==> src/rtl/uart_pkg.sv <==
// uart_pkg: types and constants shared by the UART receiver, transmitter and command framer.
package uart_pkg;

    // Start bit + 8 data bits + stop bit.
    localparam int BITS_PER_FRAME = 10;

    typedef enum logic {WAIT_HI, WAIT_LO} framer_state_t;

endpackage

==> src/rtl/uart_cmd_framer.sv <==
// uart_cmd_framer: pairs received UART bytes into 16-bit commands, with an inter-byte timeout and overrun flag.
//   clk          in   system clock, rising edge
//   rst_n        in   asynchronous reset, active low
//   rx_data      in   [7:0] byte from receiver, valid while rx_rdy high
//   rx_rdy       in   receiver byte-ready, pulse or held level
//   clr_rx_rdy   out  1-cycle acknowledge of a consumed byte
//   cmd          out  [15:0] assembled command {high_byte, low_byte}
//   cmd_rdy      out  command valid, held until clr_cmd_rdy
//   clr_cmd_rdy  in   consumer acknowledge, clears cmd_rdy and overrun
//   overrun      out  sticky: a command completed while cmd_rdy was still high
//   timeout      out  1-cycle pulse: high byte dropped, low byte never arrived
module uart_cmd_framer
    import uart_pkg::*;
#(
    parameter int CLK_RATE     = 50_000_000,
    parameter int BAUD_RATE    = 19200,
    parameter int GAP_BYTES    = 4,
    parameter int TIMEOUT_CLKS = (CLK_RATE / BAUD_RATE) * BITS_PER_FRAME * GAP_BYTES
) (
    input  logic        clk,
    input  logic        rst_n,
    input  logic [7:0]  rx_data,
    input  logic        rx_rdy,
    output logic        clr_rx_rdy,
    output logic [15:0] cmd,
    output logic        cmd_rdy,
    input  logic        clr_cmd_rdy,
    output logic        overrun,
    output logic        timeout
);

    localparam int TW = (TIMEOUT_CLKS > 1) ? $clog2(TIMEOUT_CLKS) : 1;
    localparam logic [TW-1:0] T_LAST = TW'(TIMEOUT_CLKS - 1);

    framer_state_t state, state_next;
    logic [TW-1:0] timer;
    logic [7:0]    hi_reg;
    logic          rx_rdy_q;
    logic          accept;
    logic          load_hi;
    logic          done;

    // Rising-edge detect so a receiver that holds rx_rdy high yields one byte.
    assign accept = rx_rdy & ~rx_rdy_q;

    always_comb begin
        state_next = state;
        load_hi    = 1'b0;
        done       = 1'b0;
        timeout    = 1'b0;
        case (state)
            WAIT_HI: begin
                load_hi    = accept;
                state_next = accept ? WAIT_LO : WAIT_HI;
            end
            WAIT_LO: begin
                // A byte arriving on the terminal count still completes the command.
                done       = accept;
                timeout    = ~accept & (timer == T_LAST);
                state_next = (done | timeout) ? WAIT_HI : WAIT_LO;
            end
            default: state_next = WAIT_HI;
        endcase
    end

    always_ff @(posedge clk or negedge rst_n) begin
        if (!rst_n) begin
            state      <= WAIT_HI;
            timer      <= '0;
            hi_reg     <= '0;
            rx_rdy_q   <= 1'b0;
            clr_rx_rdy <= 1'b0;
            cmd        <= '0;
            cmd_rdy    <= 1'b0;
            overrun    <= 1'b0;
        end else begin
            state      <= state_next;
            rx_rdy_q   <= rx_rdy;
            clr_rx_rdy <= accept;
            // Leaving WAIT_LO always resets the timer, so it can never wrap.
            timer      <= (state == WAIT_LO && state_next == WAIT_LO) ? timer + 1'b1 : '0;
            if (load_hi)
                hi_reg <= rx_data;
            else if (timeout)
                hi_reg <= '0;
            if (done)
                cmd <= {hi_reg, rx_data};
            // A completion beats a simultaneous acknowledge and is not an overrun.
            cmd_rdy <= done | (cmd_rdy & ~clr_cmd_rdy);
            overrun <= ~clr_cmd_rdy & (overrun | (done & cmd_rdy));
        end
    end

endmodule

==> config.mk <==
export PLATFORM = asap7
export DESIGN_NAME = uart_cmd_framer
export DESIGN_NICKNAME = d
export VERILOG_FILES = /design/src/rtl/uart_pkg.sv /design/src/rtl/uart_cmd_framer.sv
export SDC_FILE = /design/constraint.sdc
export NUM_CORES = 1
export LEC_CHECK = 0
export ABC_AREA = 1
export BUFFER_PORTS_ARGS = -buffer_cell BUFx2_ASAP7_75t_R
export CAP_MARGIN = 20
export CORE_MARGIN = 1
export CORE_UTILIZATION = 45
export CORNER = BC
export CTS_BUF_LIST = BUFx4_ASAP7_75t_R BUFx8_ASAP7_75t_R
export DETAILED_ROUTE_END_ITERATION = 7
export PLACE_DENSITY_LB_ADDON = 0.1
export SYNTH_ARGS = -nofsm -noshare
export SYNTH_HDL_FRONTEND = slang
export SYNTH_SLANG_ARGS = --single-unit
==> constraint.sdc <==
# times in ps, capacitances in fF
create_clock -name clk -period 350 [get_ports clk]
set_input_delay 35 -clock clk [delete_from_list [all_inputs] [get_ports clk]]
set_output_delay 35 -clock clk [all_outputs]
set_load 3 [all_outputs]
==> results.py <==
metrics = {
    "place": {
        "post-place-ws_ps": 152,
        "dpl_cell_area_um2": 40.3,
        "gp_congestion": 0.530,
        "io_buffers": 31,
        "hpwlAfterDp_um": 412,
        "post-place-cells": 371,
    },
    "cts": {
        "cts_buffers": 5,
        "h-tree-depth": 2,
        "cts_tree": "built",
        "clk_latency_ps": 44,
        "cts_setup_buffers": 0,
        "clock_path_buffers": 2,
        "clk_pin_slew_ps": 21,
        "cts_sinks": 46,
        "cts_root_buffer": "BUFx4",
    },
    "grt": {
        "grt_max_degree": 47,
        "overflow": 0,
        "grt_first_pass_wirelength_um": 911,
        "grt_usage_pct": 6.19,
        "grt_pass1_vias": 1953,
    },
    "sta": {
        "max_clock_freq_ghz": 4.28,
        "hold_viol": 0,
        "slew_headroom_pct": 52.4,
        "finalWorstSetupSlack_ps": 116,
        "layout_min_cycle_time_ps": 234,
        "finalSetupViolations": 0,
        "fin_crit_sh_pct": 66.8,
        "worst_pin_slew_ps": 152,
        "fin_tns_setup_ps": 0,
        "whs_ps": 2.35,
        "skew_ps": 2.81,
        "rsz0062_at_grt": "no",
        "finalMaxSlewViolations": 0,
    },
    "critical_path": {
        "crit_arrival_ps": 199,
        "crit_required_ps": 315,
        "cp-start-kind": "flop",
        "critPathKind": "flop to primary output",
        "endpoint_kind": "primary output",
        "cp_max_fo": 4,
    },
    "layout": {
        "largest_reg_flops": 17,
        "diodes": 0,
        "syn_to_final_growth_pct": 19.5,
        "nets": 327,
        "final_cell_area_um2": 41.4,
        "layoutNonFillerInstCount": 380,
        "post-route-util_pct": 55.1,
        "drive_above_1_share_pct": 22.2,
    },
    "die": {
        "start_util_pct": 46.1,
        "die_h_um": 10.8,
        "die_area_um2": 116,
        "io_pins": 32,
        "coreArea_um2": 75.1,
        "rows": 32,
        "die_w_um": 10.8,
    },
    "pwr": {
        "p_per_area_mw_per_mm2": 11800,
        "ir_worst_vdd_uv": 2910,
        "total_power_mw": 0.490,
        "p_leak_nw": 17.1,
    },
    "route": {
        "vias": 2126,
        "first_pass_iters": 2,
        "detail-route-antenna-nets": 0,
        "wl_m3_um": 242,
        "dr.first_iter.drc_count": 28,
        "dr_wl_m4_um": 45,
        "post_drt_wl_per_cell_um": 1.41,
        "drc": 0,
        "routed_wl_um": 537,
        "vias_per_cell": 5.59,
        "wl_m2_um": 228,
    },
    "yosys": {
        "seq_area_frac_synth_pct": 50.4,
        "async_reset_ff_share_pct": 100,
        "netlist_instances": 234,
        "yosysTopAreaCell": "DFFASRHQNx1",
        "yosysWarnings": 1,
        "syn_area_um2": 34.6,
        "avgSynthCellArea_um2": 0.148,
        "synthTopCellsByArea": "DFFASRHQNx1, NOR2x1, OAI21x1",
        "yosys_register_bits": 46,
        "synth_ff_type": "DFFASRHQNx1",
        "synth.top_cell.area_share_pct": 50.4,
        "synthDistinctLibCells": 23,
    },
    "worst_hold_path": {
        "hold_path.class": "input pin to flop",
    },
    "run_status": {
        "status": "complete, no violations",
    },
    "flow_run": {
        "cap_violations": 0,
    },
}
[kinds of logic after synthesis]
logic type,count (synthesis),synth area share (%)
xor+xnor,1,0.505
buf+inv,48,7.07
flops,46,50.4
simple gates,94,28.7
compound gates,44,13.2
other cells,1,0.126
[Yosys cell counts, types with 2 or more instances]
| master | n |
|---|---|
| AND2x2 | 10 |
| AND3x1 | 7 |
| AND4x1 | 3 |
| AND4x2 | 4 |
| AO21x1 | 19 |
| AOI21x1 | 7 |
| BUFx2 | 2 |
| DFFASRHQNx1 | 46 |
| INVx1 | 42 |
| INVx2 | 2 |
| NAND2x1 | 21 |
| NAND2x2 | 6 |
| NAND3x1 | 7 |
| NOR2x1 | 27 |
| NOR2x2 | 6 |
| NOR3x1 | 2 |
| OAI21x1 | 17 |
[layout by cell type (no fill, tap or decap)]
cell,netlist,routed
AND4x2,4,4
TIEHIx1,1,46
NAND2x1,21,21
NAND2x2,6,6
INVx1,42,42
INVx2,2,2
AND2x2,10,10
AO32x1,1,1
XNOR2x1,1,1
OAI21x1,17,17
AO21x1,19,19
BUFx4,0,5
AND4x1,3,3
AND3x1,7,7
NOR2x1,27,27
DFFASRHQNx1,46,46
INVx4,1,3
NOR3x1,2,2
NOR3x2,1,1
AOI21x1,7,7
CKINVDCx5p33,0,1
NAND3x1,7,7
BUFx2,2,32
NOR2x2,6,6
[metal layers]
layer / part of all wire, % / vias to the layer above / global-route usage, %
M6: 0 / 0 / 0
M2: 42 / 1178 / 15.6
M1: - / 843 / -
M5: 3.9 / 0 / 1.98
M4: 8.4 / 25 / 2.30
M3: 45 / 80 / 10.8
M7: 0 / - / 0
[area by class of cell]
cell class	instances	area [um2]
Fill cell	430	33.7
Sequential cell	46	17.4
Multi-Input combinational cell	139	14.7
Timing Repair Buffer	32	2.33
Inverter	45	2.04
Tie cell	46	2.01
Tap cell	64	1.87
Clock buffer	5	0.510
Clock inverter	3	0.496
[timing repair]
item	4_1_cts	5_1_grt
hold buffers	1	0
endpoints found under the hold margin	1	0
resized for setup	0	0
[critical path, stage by stage (launching register included)]
cell         delay, ps
DFFASRHQNx1         58
INVx1               21
AND4x1              24
AND2x2              15
AND4x1              20
BUFx2               17
[report_power, final]
| part | internal, mW | total [mW] | leakage (nW) | switching, mW |
|---|---|---|---|---|
| Clock | 0.0410 | 0.113 | 0.605 | 0.0723 |
| Combinational | 0.0618 | 0.148 | 11.5 | 0.0861 |
| Sequential | 0.202 | 0.229 | 4.98 | 0.0268 |
| Total | 0.305 | 0.490 | 17.1 | 0.185 |
[final timing paths]
| path | slack, ps | from | cells past startpoint | endpoint |
|---|---|---|---|---|
| setup / recovery | 116 | timer[4] | 5 | timeout |
| hold / removal | 2 | rx_rdy | 2 | rx_rdy_q |
| setup reg to reg | 150 | state | 5 | hi_reg[7] |
| hold reg to reg | 40 | hi_reg[1] | 1 | hi_reg[1] |
| max in group asynchronous | 303 | rst_n | 1 | timer[8] |
| min in group asynchronous | 12 | rst_n | 1 | cmd[15] |
(Power assumes the default switching activity.)
